<file path="src/rtl/irq_nest_ctrl.sv">
// Nested interrupt controller: pending capture, fixed-priority selection and a
// priority stack. Define IRQ_NEST_EDGE_EN to pend on request rising edges instead of levels.
module irq_nest_ctrl #(
   parameter int          NUM_IRQ       = 8,
   parameter int          MAX_DEPTH     = 3,
   parameter logic [15:0] VECTOR_BASE   = 16'h0010,
   parameter logic [15:0] VECTOR_STRIDE = 16'h0004
) (
   input  logic               i_clk,
   input  logic               i_rst_n,
   input  logic [NUM_IRQ-1:0] i_irq_req,
   input  logic [NUM_IRQ-1:0] i_irq_mask,
   input  logic               i_int_en,
   input  logic               i_boundary,
   input  logic               i_iret_detected,
   output logic               o_irq_take,
   output logic [15:0]        o_irq_vector,
   output logic               o_in_irq,
   output logic [2:0]         o_depth,
   output logic [3:0]         o_cur_prio,
   output logic [NUM_IRQ-1:0] o_pending,
   output logic               o_iret_err
);

   logic [NUM_IRQ-1:0] pending_q, pending_d, pend_set;
   logic [3:0]         stack_q [MAX_DEPTH];
   logic [3:0]         stack_d [MAX_DEPTH];
   logic [2:0]         depth_q, depth_d;
   logic               in_irq_q;
   logic               take_q, take_d;
   logic [15:0]        vector_q, vector_d;
   logic               iret_err_q, iret_err_d;
   logic               cand_valid;
   logic [3:0]         cand_idx;
   logic [3:0]         top_prio;
   logic               eligible;
   logic               do_pop;

`ifdef IRQ_NEST_EDGE_EN
   logic [NUM_IRQ-1:0] req_hist_q;

   always_ff @(posedge i_clk or negedge i_rst_n) begin
      if (!i_rst_n) req_hist_q <= '0;
      else          req_hist_q <= i_irq_req;
   end

   assign pend_set = i_irq_req & ~req_hist_q;
`else
   assign pend_set = i_irq_req;
`endif

   // Lowest enabled pending index wins; the downward loop leaves it as the last write.
   always_comb begin
      cand_valid = 1'b0;
      cand_idx   = 4'hF;
      for (int i = NUM_IRQ - 1; i >= 0; i--) begin
         if (pending_q[i] && i_irq_mask[i]) begin
            cand_valid = 1'b1;
            cand_idx   = 4'(i);
         end
      end
   end

   always_comb begin
      top_prio = 4'hF;
      for (int i = 0; i < MAX_DEPTH; i++) begin
         if (depth_q == 3'(i + 1)) top_prio = stack_q[i];
      end
   end

   assign eligible = cand_valid && ((depth_q == 3'd0) || (cand_idx < top_prio));
   assign do_pop   = i_iret_detected && (depth_q != 3'd0);
   assign take_d   = eligible && i_int_en && i_boundary && !i_iret_detected && !take_q
                     && (depth_q < 3'(MAX_DEPTH));

   // NOTE: combinational next-state uses blocking '=' with every output defaulted
   // first, so no latches are inferred; the registers below use '<=' only.
   always_comb begin
      pending_d  = pending_q | pend_set;
      stack_d    = stack_q;
      depth_d    = depth_q;
      vector_d   = vector_q;
      iret_err_d = iret_err_q | (i_iret_detected && (depth_q == 3'd0));
      if (take_d) begin
         // A take's clear overrides a same-cycle set of that channel.
         for (int i = 0; i < NUM_IRQ; i++) begin
            if (cand_idx == 4'(i)) pending_d[i] = 1'b0;
         end
         for (int i = 0; i < MAX_DEPTH; i++) begin
            if (depth_q == 3'(i)) stack_d[i] = cand_idx;
         end
         depth_d  = depth_q + 3'd1;
         vector_d = VECTOR_BASE + 16'(cand_idx) * VECTOR_STRIDE;
      end else if (do_pop) begin
         for (int i = 0; i < MAX_DEPTH; i++) begin
            if (depth_q == 3'(i + 1)) stack_d[i] = 4'hF;
         end
         depth_d = depth_q - 3'd1;
      end
   end

   always_ff @(posedge i_clk or negedge i_rst_n) begin
      if (!i_rst_n) begin
         pending_q  <= '0;
         depth_q    <= 3'd0;
         in_irq_q   <= 1'b0;
         take_q     <= 1'b0;
         vector_q   <= 16'h0000;
         iret_err_q <= 1'b0;
         // NOTE: the stack is only a few entries, so it is reset entry by entry;
         // an empty slot reads 4'hF, which is what o_cur_prio shows at depth 0.
         for (int i = 0; i < MAX_DEPTH; i++) stack_q[i] <= 4'hF;
      end else begin
         pending_q  <= pending_d;
         depth_q    <= depth_d;
         in_irq_q   <= (depth_d != 3'd0);
         take_q     <= take_d;
         vector_q   <= vector_d;
         iret_err_q <= iret_err_d;
         for (int i = 0; i < MAX_DEPTH; i++) stack_q[i] <= stack_d[i];
      end
   end

   assign o_irq_take   = take_q;
   assign o_irq_vector = vector_q;
   assign o_in_irq     = in_irq_q;
   assign o_depth      = depth_q;
   assign o_cur_prio   = top_prio;
   assign o_pending    = pending_q;
   assign o_iret_err   = iret_err_q;

endmodule

</file>
<file path="config.mk">
export PLATFORM = asap7
export DESIGN_NAME = irq_nest_ctrl
export DESIGN_NICKNAME = d
export VERILOG_FILES = /design/src/rtl/irq_nest_ctrl.sv
export SDC_FILE = /design/constraint.sdc
export NUM_CORES = 1
export LEC_CHECK = 0
export BUFFER_PORTS_ARGS = -buffer_cell BUFx2_ASAP7_75t_R
export CORE_ASPECT_RATIO = 1.1
export CORE_MARGIN = 1
export CORE_UTILIZATION = 49
export CORNER = BC
export DETAILED_ROUTE_END_ITERATION = 6
export GPL_TIMING_DRIVEN = 0
export PLACE_DENSITY = 0.74
export SYNTH_ARGS = -nofsm -noshare
export SYNTH_HDL_FRONTEND = slang
export SYNTH_SLANG_ARGS = --single-unit
</file>
<file path="constraint.sdc">
# times in ps, capacitances in fF
create_clock -name i_clk -period 220 [get_ports i_clk]
set_input_delay 11 -clock i_clk [delete_from_list [all_inputs] [get_ports i_clk]]
set_output_delay 11 -clock i_clk [all_outputs]
set_load 0.5 [all_outputs]
</file>
## Word-level counts from Yosys, hierarchy flattened

Cells that the tools add are included.

| cells by class | value |
|---|---|
| reduce and logical (&&, ||, !) cells | 30 |
| $add $sub $neg | 3 |
| mux-type cells | 38 |
| magnitude comparators | 2 |
| bitwise logic cells | 2 |
| equality and inequality tests | 13 |

Operator list:

| kind | count |
|---|---|
| two-way mux 4 bit | 17 |
| two-way mux 12 bit | 2 |
| == test 4 x 3 -> 1 bit, second input constant | 4 |
| logical AND 1 bit | 16 |
| two-way mux 1 bit | 16 |
| AND reduction 3 bit | 3 |
| == test 4 x 2 -> 1 bit, second input constant | 2 |
| two-way mux 8 bit | 1 |
| bitwise OR 8 bit | 1 |
| nonzero test 2 bit | 4 |
| adder 5 x 6 -> 7 bit, first input constant | 1 |
| == test 3 x 2 -> 1 bit, second input constant | 2 |
| two-way mux 3 bit | 2 |
| != test 2 x 1 -> 1 bit, second input constant | 3 |
| nonzero test 3 bit | 2 |
| == test 4 x 1 -> 1 bit, second input constant | 1 |
| zero test 4 bit | 1 |
| less-than comparator 4 bit | 1 |
| adder 3 x 1 -> 3 bit, second input constant | 1 |
| == test 3 x 1 -> 1 bit, second input constant | 1 |
| zero test 3 bit | 1 |
| less-than comparator 3 x 2 -> 1 bit, second input constant | 1 |
| subtractor 3 x 1 -> 3 bit, second input constant | 1 |
| zero test 1 bit | 2 |
| other kinds (2) | 2 |

| word-level totals | value |
|---|---|
| flip-flop bits (word level) | 42 |
| output and inout bits | 34 |
| bits of input ports | 21 |
| word-level logic and storage cells | 97 |

## Longest topological paths before layout

Gate-level depths: netlist (run 1).

| depth | value |
|---|---|
| depth in word-level cells | 19 |
| gate-level depth with buffers | 10 |
| mapped depth without buffers | 9 |

## Least setup slack after synthesis (run 1)

No wires, ideal clock.

| path | value |
|---|---|
| path kind | register to register |
| start point | reg depth_q[0], in the netlist o_depth[0] |
| end point | reg stack_q[8] (netlist bit) |
| buffers on the path | 1 |
| setup slack | -28.0 ps |
| arrival time | 232.6 ps |
| setup time | 15.5 ps |
| clock period less this slack | 248.0 ps |
| data required time | 204.5 ps |
| cell stages (with the launch flop) | 10 |
| cell sequence | DFFASRHQNx1 > BUFx6f > AND2x4 > AO21x1 > AO21x1 > OA211x2 > OR2x6 > AND2x4 > AO221x2 > AOI22x1 |

| on the way | value |
|---|---|
| cells in the longest elaborated chain, start to end | 14 |
| elaborated cells on any way between the ends | 23 |
| classes of those cells | 2 x order compare; 4 x eq/ne; 4 x mux; 13 x reduce/logical |

RTL lines:

| element | line | text |
|---|---|---|
| from (decl) | 28 | `logic [2:0] depth_q, depth_d;` |
| from (signal assigned) | 115 | `depth_q <= depth_d;` |
| == test 3 x 1 -> 1 bit | 67, 96 |  |
| two-way mux 4 bit (3 in a row) | 67 | `if (depth_q == 3'(i + 1)) top_prio = stack_q[i];` |
| less-than comparator 4 bit | 71 | `assign eligible = cand_valid && ((depth_q == 3'd0) \|\| (cand_idx < top_prio));` |
| logical OR 1 bit | 71 |  |
| logical AND 1 bit | 71 |  |
| logical AND 1 bit (4 in a row) | 73 | `assign take_d = eligible && i_int_en && i_boundary && !i_iret_detected && !take_q` |
| logical AND 1 bit | 74 | `&& (depth_q < 3'(MAX_DEPTH));` |
| != test 2 x 1 -> 1 bit (no source line) / nonzero test 2 bit (equally long branches) | -- |  |
| AND reduction 3 bit (no source line) | -- |  |
| to (decl) | 26 | `logic [3:0] stack_q [MAX_DEPTH];` |

Parallel ways exist; a longest one is shown, timed or not.
A chain may end at the register's enable or synchronous reset.

## Worst setup path in the final report (run 1)

| path | value |
|---|---|
| start point | reg depth_q[0], in the netlist o_depth[0] |
| end point | reg stack_q[9] (netlist bit) |

The elaborated chain is that of the path after synthesis.

==> results of run 1 <==
metal layers:
layer | wire length, microns | vias to the layer above
M1 | - | 847
M2 | 202 | 1175
M3 | 309 | 134
M4 | 56 | 32
M5 | 29 | 0
M6 | 0 | 0
M7 | 0 | -
worst max-delay path: cells and delay by family, from the launching register on:
kind | cells | cell delay [ps]
flip-flops | 1 | 42
AND/OR/NAND/NOR | 3 | 51
AO/OA/AOI/OAI | 5 | 108
buffers and inverters | 2 | 34
stage by stage:
step	utilization, %	worst slack, ps	setup TNS (ps)	cell area, sq um
after floorplan	-	-27.1	-316	29.3
after global placement	63.7	-44.3	-730	34.1
after detailed placement	63.7	-44.1	-728	34.1
after CTS	70.4	-29.2	-520	37.6
after global routing	70.4	-37.3	-786	37.6
final	70.4	-32.1	-624	37.6
logic make-up after synthesis:
logic type / Yosys count / synth area share, %
compound gates: 63 / 28.4
buf+inv: 43 / 11.0
simple gates: 50 / 17.7
other cells: 2 / 0.317
flops: 31 / 42.6
worst paths after layout:
path / cells past startpoint / endpoint / slack, ps
setup / recovery: 10 / stack_q[9] / -32
hold / removal: 3 / o_depth[2] / 2
setup reg to reg: 10 / stack_q[9] / -32
hold reg to reg: 1 / stack_q[8] / 39
max in group asynchronous: 2 / stack_q[3] / 167
min in group asynchronous: 2 / o_irq_vector[3] / 3
what timing repair did:
item                                   4_1_cts  5_1_grt
endpoints found under the hold margin       27        0
hold buffers                                18        0
resized for setup                            4        0
setup buffers                               15        0
setup endpoints to repair                   28       29
pin swaps                                   25        3
registers in the layout, indices dropped and copies added, names as in the netlist:
register and cells:
stack_q 12, o_pending 8, o_irq_vector 5, o_depth 3
o_in_irq 1, o_iret_err 1, o_irq_take 1
layout by cell type (no fill, tap or decap), types with 2 or more instances in the layout:
cell type	n
AO221x2	2
AO211x2	2
AND2x4	3
AO21x2	3
OR3x1	3
INVx3	2
AO21x1	13
OA22x2	7
AOI22x1	13
INVx6	2
OAI21x1	3
OR2x2	2
AND4x1	2
AND2x2	13
BUFx2	78
OA21x2	3
TIEHIx1	31
TIELOx1	11
AO32x1	3
BUFx3	13
NAND2x1	11
AOI21x1	7
AND3x1	6
AO22x1	3
NOR2x1	5
BUFx8	2
BUFx6f	4
INVx1	18
OR4x1	2
INVx2	5
OA211x2	3
DFFASRHQNx1	31
report_power, final:
| group | leakage, nW | internal, W | switching, W |
|---|---|---|---|
| Combinational | 17.4 | 0.000249 | 0.000218 |
| Sequential | 3.79 | 0.000285 | 0.0000423 |
| Clock | 0.565 | 0.0000769 | 0.0000708 |
| Total | 21.8 | 0.000611 | 0.000331 |
final cells by class:
cell class | instances | area (sq um)
Timing Repair Buffer | 76 | 5.88
Inverter | 28 | 1.55
Multi-Input combinational cell | 113 | 12.7
Sequential cell | 31 | 11.8
Tap cell | 56 | 1.63
Buffer | 15 | 1.47
Clock buffer | 8 | 0.787
Tie cell | 42 | 1.84
Fill cell | 308 | 15.8
==> metrics.md, run 1 <==
| Metric | Value |
|---|---|
| Pins Over Slew Limit | `0` |
| Ys async rst share | `100%` |
| CP required | `between 200 and 250 ps` |
| Synth area leader | `DFFASRHQNx1` |
| Setup crit start kind | `flip-flop` |
| Site Rows | `28` |
| Power per cell area | `25000 mW/mm^2` |
| Clk_skew | `3.24 ps` |
| ANT nets after route | `0` |
| Most crowded layer after global routing | `M3` |
| CP Data Arrival Time | `~280 ps` |
| Max VDD drop | `between 5 and 6 mV` |
| Yosys warnings | `1` |
| Final hold viol count | `0` |
| Synth top area share | `a little over two fifths` |
| Global Route M2 Usage | `between 10% and 20%` |
| Seq/Total Area, Yosys | `a little over two fifths` |
| Setup crit end kind | `flip-flop` |
| Hold WC Path Type | `in -> reg` |
| Die Y | `roughly 10 microns` |
| Post-Layout Cell Count | `369` |
| Status | `finished, violations left` |
| Leakage power | `between 20 and 25 nW` |
| Vias per cell | `between 5 and 6` |
| Mapped Cells | `roughly 190` |
| PortBufs | `43` |
| Final setup viols | `28` |
| Share of cells above drive strength 1 | `between 40% and 50%` |
| Peak Freq | `slightly below 4000 MHz` |
| Most common flop cell mapped by yosys | `DFFASRHQNx1` |
| CTS tree | `done` |
| Post-Syn Area | `27.6 sq um` |
| Via count | `2188` |
| Vias in the first global route | `between 2k and 2.5k` |
| Clock sink count | `31` |
| Crit path launch | `o_depth[0]` |
| Initial DRT Pass Iterations | `4` |
| CTS buffer count | `5` |
| Power Total | `0.000943 W` |
| Count leader, synth | `DFFASRHQNx1` |
| Worst-Skew Late Latency | `approximately 37 ps` |
| 1st-iter DRT viols | `just over 40` |
| Max_cap viols | `0` |
| Final Cycle Share | `115%` |
| Failing checks | `negative setup slack` |
| Hold_ws | `between 2 and 2.5 ps` |
| M3 GRT Util | `approximately 18%` |
| GPL Wtd Cong | `~0.54` |
| Core Region | `roughly 53 sq um` |
| Max incr delay on CP | `about 42 ps` |
| Min-delay src | `i_iret_detected` |
| CP Max Fanout | `5` |
| Wire per inst | `about 1.6 microns` |
| Top post-synthesis cells by count | `DFFASRHQNx1, INVx1, AO21x1, AND2x2, AOI22x1` |
| CP Cell Sequence | `BUFx3 -> BUFx6f -> AND2x4 -> AO21x1 -> AO21x1 -> OA211x2 -> OR2x6 -> AND2x4 -> AO221x2 -> AOI22x1` |
| Worst-path clk slew | `around 22 ps` |
| NumNets Final | `between 300 and 400` |
| Die W | `slightly above 9 microns` |
| Total Die Area | `between 90 and 100 sq um` |
| Cell count after placement | `approximately 330` |
| Post-detailed-route DRC marker count | `0` |
| Boundary pin count | `55` |
| DP HPWL | `between 400 and 500 microns` |
| Slew at the pin with the worst max-slew slack | `117 ps` |
| Largest cells by area after synthesis | `DFFASRHQNx1, AOI22x1, AO21x1` |
| Synth Register Bits | `31` |
| H-tree Lvls | `2` |
| RSZ-0062 raised after global routing | `yes` |
| Slowest cell on crit path | `DFFASRHQNx1` |
| Total GRT Usage | `8.40%` |
| Avg Cell Area, Syn | `approximately 0.15 sq um` |
| N_diodes | `0` |
| Final worst setup slack | `-32.1 ps` |
| Setup CP Type | `reg -> reg` |
| Deepest clock path buffer count | `2` |
| Starting density of the core | `roughly half` |
| WL final | `598 microns` |
| Clock root cell | `BUFx2` |
| M4 Usage GRT | `2.91%` |
| Layout Area Growth over Synthesis | `36.6%` |
| Remaining Overflow, GRT | `0` |
| Largest net degree at the start of global routing | `32` |
| Fin crit period | `252 ps` |
| First-pass GRT wire length | `971 microns` |
| Slew HR | `roughly 64%` |
| Launching point of the worst reg2reg path | `o_depth[0]` |
| Count of different cell masters after synthesis | `36` |
Power figures use the tool's default switching activity.
==> inputs of run 2 (changes only) <==
--- a/config.mk
+++ b/config.mk
@@ -13,6 +13,7 @@
 export DETAILED_ROUTE_END_ITERATION = 6
 export GPL_TIMING_DRIVEN = 0
 export PLACE_DENSITY = 0.74
+export SKIP_CTS_REPAIR_TIMING = 1
 export SYNTH_ARGS = -nofsm -noshare
 export SYNTH_HDL_FRONTEND = slang
 export SYNTH_SLANG_ARGS = --single-unit
==> run 2 against run 1 <==
  * The flow still finishes with violations (negative setup slack)
  * Utilization shrank 0.46 points
  * Critical path depth is the same
  * Hold slack lost 0.63 ps
  * Critical path type unchanged
  * Total power shrank 0.11%
  * Global-route usage shrank 0.47 points
==> metrics.md, run 2 (synthesis gave the netlist of run 1 again) <==
| Metric | Value |
|---|---|
| R2r setup slk | `-36 ps` |
| Vias in the first global route | `roughly 1.9k` |
| Core Region | `approximately 53 sq um` |
| Die Y | `approximately 9.9 microns` |
| Total Die Area | `~90 sq um` |
| Starting density of the core | `~52%` |
| Final setup TNS | `-607 ps` |
| Max_cap viols | `0` |
| Power Total | `0.000942 W` |
| Most Frequent Cell on Critical Path | `AO32x1` |
| Clk_skew | `around 3.4 ps` |
| Final setup viols | `28` |
| Status | `finished, violations left` |
| Clock root cell | `BUFx2` |
| Most common cell after layout, fill and taps aside | `BUFx2` |
| Worst-Skew Late Latency | `37 ps` |
| 1st-iter DRT viols | `22` |
| Fin crit period | `~260 ps` |
| Failing checks | `negative setup slack` |
| Vias per cell | `slightly below 6` |
| Hold WC Path Type | `in -> reg` |
| M4 routed WL | `approximately 53 microns` |
| Setup CP Type | `reg -> reg` |
| Slowest cell on crit path | `DFFASRHQNx1` |
| Slew at the pin with the worst max-slew slack | `114 ps` |
| Layout Area Growth over Synthesis | `35.7%` |
| Peak Freq | `roughly 3900 MHz` |
| Max VDD drop | `~5.4 mV` |
| NumNets Final | `between 300 and 400` |
| ANT nets after route | `0` |
| WL final | `just under 600 microns` |
| Hold_ws | `roughly 1.7 ps` |
| Share of cells above drive strength 1 | `47.4%` |
| Worst Hold Endpoint | `o_depth[2]` |
| DP HPWL | `around 450 microns` |
| N_diodes | `0` |
| Initial DRT Pass Iterations | `4` |
| Total GRT Usage | `approximately 7.9%` |
| Leakage power | `roughly 21 nW` |
| Highest Signal Layer | `M5` |
| Worst-path clk slew | `between 20 and 25 ps` |
| Die W | `about 9.2 microns` |
| First-pass GRT wire length | `a little over 900 microns` |
| Max FFs per register | `12` |
| Boundary pin count | `55` |
| Final Cycle Share | `117%` |
| Setup crit end kind | `flip-flop` |
| Slew HR | `64.3%` |
| Via count | `approximately 2.2k` |
| CP Cell Sequence | `BUFx3 -> INVx3 -> BUFx12f -> AO21x1 -> AO32x1 -> AO32x1 -> AO211x2 -> AND2x4 -> AO221x2 -> AOI22x1` |
| Min-delay src | `i_iret_detected` |
| H-tree Lvls | `2` |
| Most flop-heavy register | `stack_q` |
| M3 wire length | `306 microns` |
| Remaining Overflow, GRT | `0` |
| PortBufs | `43` |
| Wire per inst | `roughly 1.6 microns` |
| Final hold viol count | `0` |
| Fillers | `a little over 300` |
| GPL Wtd Cong | `~0.54` |
| Setup crit start kind | `flip-flop` |
| Max incr delay on CP | `~42 ps` |
| Clock sink count | `31` |
| Final worst setup slack | `-36.5 ps` |
| M2 Wirelength | `about 200 microns` |
| R2r endpoint | `stack_q[9]` |
| CP Data Arrival Time | `about 280 ps` |
| Hold path depth | `3` |
| Most frequent cells in the layout | `BUFx2, DFFASRHQNx1, TIEHIx1, INVx1` |
| Layout Utilization | `between 60% and 70%` |
| Largest net degree at the start of global routing | `32` |
| Cell count after placement | `328` |
| Site Rows | `28` |
| Worst reg2reg path depth | `10` |
| Power per cell area | `25200 mW/mm^2` |
| CTS buffer count | `5` |
| Deepest clock path buffer count | `2` |
| Pins Over Slew Limit | `0` |
| CP Max Fanout | `7` |
| Post-detailed-route DRC marker count | `0` |
| Post-Layout Cell Count | `about 370` |
| RSZ-0062 raised after global routing | `yes` |
| CTS tree | `done` |
| CP required | `around 240 ps` |
| Buf+Inv Stages, Crit Path | `3` |
| CP top delay family | `compound AO/OA/AOI/OAI gates` |
| Launching point of the worst reg2reg path | `o_depth[0]` |
## run 2: cell types whose count changed in the layout (fill, tap and decap cells not counted), sizes merged
| cell | before | now |
|---|---|---|
| BUF | 99 | 96 |
## run 2: worst reg2reg max path, delay by kind of cell, from the launching register on
family                 cells  stage delay [ps]
AO/OA/AOI/OAI              6              139
flip-flops                 1               42
buffers and inverters      3               41
AND/OR/NAND/NOR            1               20
## run 2: per-stage QoR
stage | cell area (sq um) | worst slack, ps
3_3_place_gp | 34.1 | -44.3
3_5_place_dp | 34.1 | -44.1
5_1_grt | 37.4 | -40.1
2_1_floorplan | 29.3 | -27.1
4_1_cts | 34.9 | -46.3
6_report | 37.4 | -36.5
## run 2: cell type report
cell class                 count  area, sq um  area share [%]
inverter                      28         1.55            4.13
tie                           42         1.84            4.91
tap                           56         1.63            4.37
timing repair buffer          73         5.55            14.9
multi-input combinational    113         12.8            34.3
clock buffer                   8        0.787            2.11
sequential                    31         11.8            31.4
buffer                        15         1.47            3.94
## run 2: report_power, final
group	switching, W	internal, W	total [W]	leakage, nW
sequential	0.0000423	0.000285	0.000328	3.79
combinational	0.000219	0.000247	0.000466	17.1
clock	0.0000710	0.0000769	0.000148	0.565
total	0.000332	0.000609	0.000942	21.4
## run 2: how the worst max path moves through the flow
| stage | cells after the start | endpoint | startpoint | slack [ps] |
|---|---|---|---|---|
| floorplan | 9 | stack_q[8] | o_depth[0] | -27 |
| global placement | 10 | o_depth[0] | o_depth[0] | -44 |
| detailed placement | 10 | o_depth[0] | o_depth[0] | -44 |
| CTS | 9 | stack_q[9] | o_depth[0] | -46 |
| global route | 10 | stack_q[8] | o_depth[0] | -40 |
| finish | 10 | stack_q[9] | o_depth[0] | -36 |
## run 2: metal layers
| metal | up-vias | track usage (%) |
|---|---|---|
| M4 | 36 | 3.00 |
| M5 | 0 | 3.47 |
| M3 | 137 | 15.9 |
| M7 | - | 0 |
| M6 | 0 | 0 |
| M2 | 1155 | 16.4 |
| M1 | 841 | - |
==> inputs of run 3 (changes only) <==
==> constraint.sdc (replaced) <==
# times in ps, capacitances in fF
create_clock -name i_clk -period 230 [get_ports i_clk]
set_input_delay 11.5 -clock i_clk [delete_from_list [all_inputs] [get_ports i_clk]]
set_output_delay 11.5 -clock i_clk [all_outputs]
set_load 0.5 [all_outputs]
==> run 3 against run 2 <==
  * The run still ends with negative setup slack unresolved
  * Sequential cell count did not move
  * Via count grew 0.92%
  * Critical path depth unchanged
  * First-iteration DRC count rose by 27%
  * Total power decreased by 3.6%
  * Global-route usage grew 0.32 points
  * Clock power hardly changed
  * Critical endpoint is now stack_q[8]
==> metrics.md, run 3 (synthesis gave the netlist of run 1 again) <==
| Metric | Value |
|---|---|
| 1st-iter DRT viols | `28` |
| CTS buffer count | `5` |
| Pins Over Slew Limit | `0` |
| GPL Wtd Cong | `around 0.55` |
| Status | `finished, violations left` |
| Final setup viols | `28` |
| Worst reg2reg path depth | `10` |
| Post-detailed-route DRC marker count | `0` |
| Slew HR | `60.9%` |
| RSZ-0062 raised after global routing | `yes` |
| Final Cycle Share | `111%` |
| Largest net degree at the start of global routing | `32` |
| Leakage power | `between 20 and 25 nW` |
| Total GRT Usage | `between 8 and 9%` |
| Initial DRT Pass Iterations | `3` |
| Post-Layout Cell Count | `about 370` |
| Final hold viol count | `0` |
| Boundary pin count | `55` |
| Clock sink count | `31` |
| Worst-Skew Late Latency | `roughly 37 ps` |
| Vias in the first global route | `about 2.0k` |
| Hold WC Path Type | `in -> async` |
| Fin crit period | `~250 ps` |
| R2r setup slk | `-25 ps` |
| Final worst setup slack | `-24.8 ps` |
| Vias per cell | `6.00` |
| Most common cell after layout, fill and taps aside | `BUFx2` |
| H-tree Lvls | `2` |
| Max_cap viols | `0` |
| CTS tree | `done` |
| Hold_ws | `between 3 and 4 ps` |
| Max VDD drop | `a little over 4 mV` |
| Power per cell area | `24300 mW/mm^2` |
| R2r endpoint | `stack_q[8]` |
| Launching point of the worst reg2reg path | `o_depth[0]` |
| Clock root cell | `BUFx2` |
| Starting density of the core | `about half` |
| Setup CP Type | `reg -> reg` |
| Die W | `about 9.2 microns` |
| Most frequent cells in the layout | `BUFx2, DFFASRHQNx1, TIEHIx1, INVx1, AO21x1` |
| Worst-path clk slew | `21 ps` |
| Failing checks | `negative setup slack` |
| N_diodes | `0` |
| Die Y | `approximately 10 microns` |
| Highest Signal Layer | `M5` |
| Clk_skew | `~3.1 ps` |
| DP HPWL | `~470 microns` |
| Max FFs per register | `12` |
| Remaining Overflow, GRT | `0` |
| Total Die Area | `90.3 sq um` |
| PortBufs | `43` |
| Share of cells above drive strength 1 | `a little under half` |
| M3 wire length | `around 320 microns` |
| Wire per inst | `about 1.7 microns` |
| Setup crit end kind | `flip-flop` |
| Cell count after placement | `around 330` |
| Layout Area Growth over Synthesis | `35.8%` |
| NumNets Final | `330` |
| CP Data Arrival Time | `278 ps` |
| Most flop-heavy register | `stack_q` |
| Setup crit start kind | `flip-flop` |
| Slew at the pin with the worst max-slew slack | `~130 ps` |
| Peak Freq | `slightly below 4000 MHz` |
| CP Max Fanout | `8` |
| M4 routed WL | `around 54 microns` |
| Site Rows | `28` |
| CP required | `around 250 ps` |
| First-pass GRT wire length | `approximately 940 microns` |
| ANT nets after route | `0` |
| Core Region | `roughly 53 sq um` |
| Deepest clock path buffer count | `2` |
| M2 Wirelength | `about 210 microns` |
| Via count | `around 2.2k` |
| WL final | `between 600 and 700 microns` |
[run 3: power by group]
group	switching [W]	internal [W]	total (W)
Clock	0.0000669	0.0000779	0.000145
Sequential	0.0000410	0.000273	0.000314
Combinational	0.000211	0.000238	0.000449
[run 3: worst max-delay path by stage]
stage	depth (start not counted)	start	to	slack, ps
2_1_floorplan	9	o_depth[0]	stack_q[8]	-17
3_3_place_gp	10	o_depth[0]	o_depth[0]	-34
3_5_place_dp	10	o_depth[0]	o_depth[0]	-35
4_1_cts	10	o_depth[0]	o_depth[0]	-37
5_1_grt	10	o_depth[0]	stack_q[9]	-30
6_report	10	o_depth[0]	stack_q[8]	-25
[run 3: routing by layer]
layer	up-vias	global-route usage (%)
M7	-	0
M6	0	0
M5	0	3.00
M4	34	3.40
M3	124	17.5
M2	1191	16.3
M1	840	-
[run 3: final cells by class]
type / instances / area (sq um)
plain buffers: 15 / 1.47
clock buffers: 7 / 0.773
fillers: 317 / 16.1
inverters: 28 / 1.55
multi-input cells: 113 / 12.8
flip-flops and latches: 31 / 11.8
well taps: 56 / 1.63
tie cells: 42 / 1.84
repair buffers: 73 / 5.61
[run 3: stage by stage]
| step | setup slack [ps] | util [%] | cell area, sq um | TNS [ps] | total power, W |
|---|---|---|---|---|---|
| final | -24.8 | 70.0 | 37.4 | -385 | 0.000908 |
| after global routing | -29.8 | 70.0 | 37.4 | -539 | 0.000937 |
| after CTS | -37.2 | 65.2 | 34.8 | -571 | 0.000861 |
| after detailed placement | -35.5 | 63.7 | 34.1 | -466 | 0.000719 |
| after global placement | -33.6 | 63.7 | 34.1 | -443 | 0.000715 |
| after floorplan | -17.1 | - | 29.3 | -153 | 0.000630 |
[run 3: worst max-delay path: stages, from the launching register on]
cell,delay (ps)
DFFASRHQNx1,42
BUFx3,18
INVx3,8
BUFx12f,14
AO21x1,14
AO32x1,27
AO32x1,28
AO211x2,23
AND2x4,19
AO221x2,33
AOI22x1,12
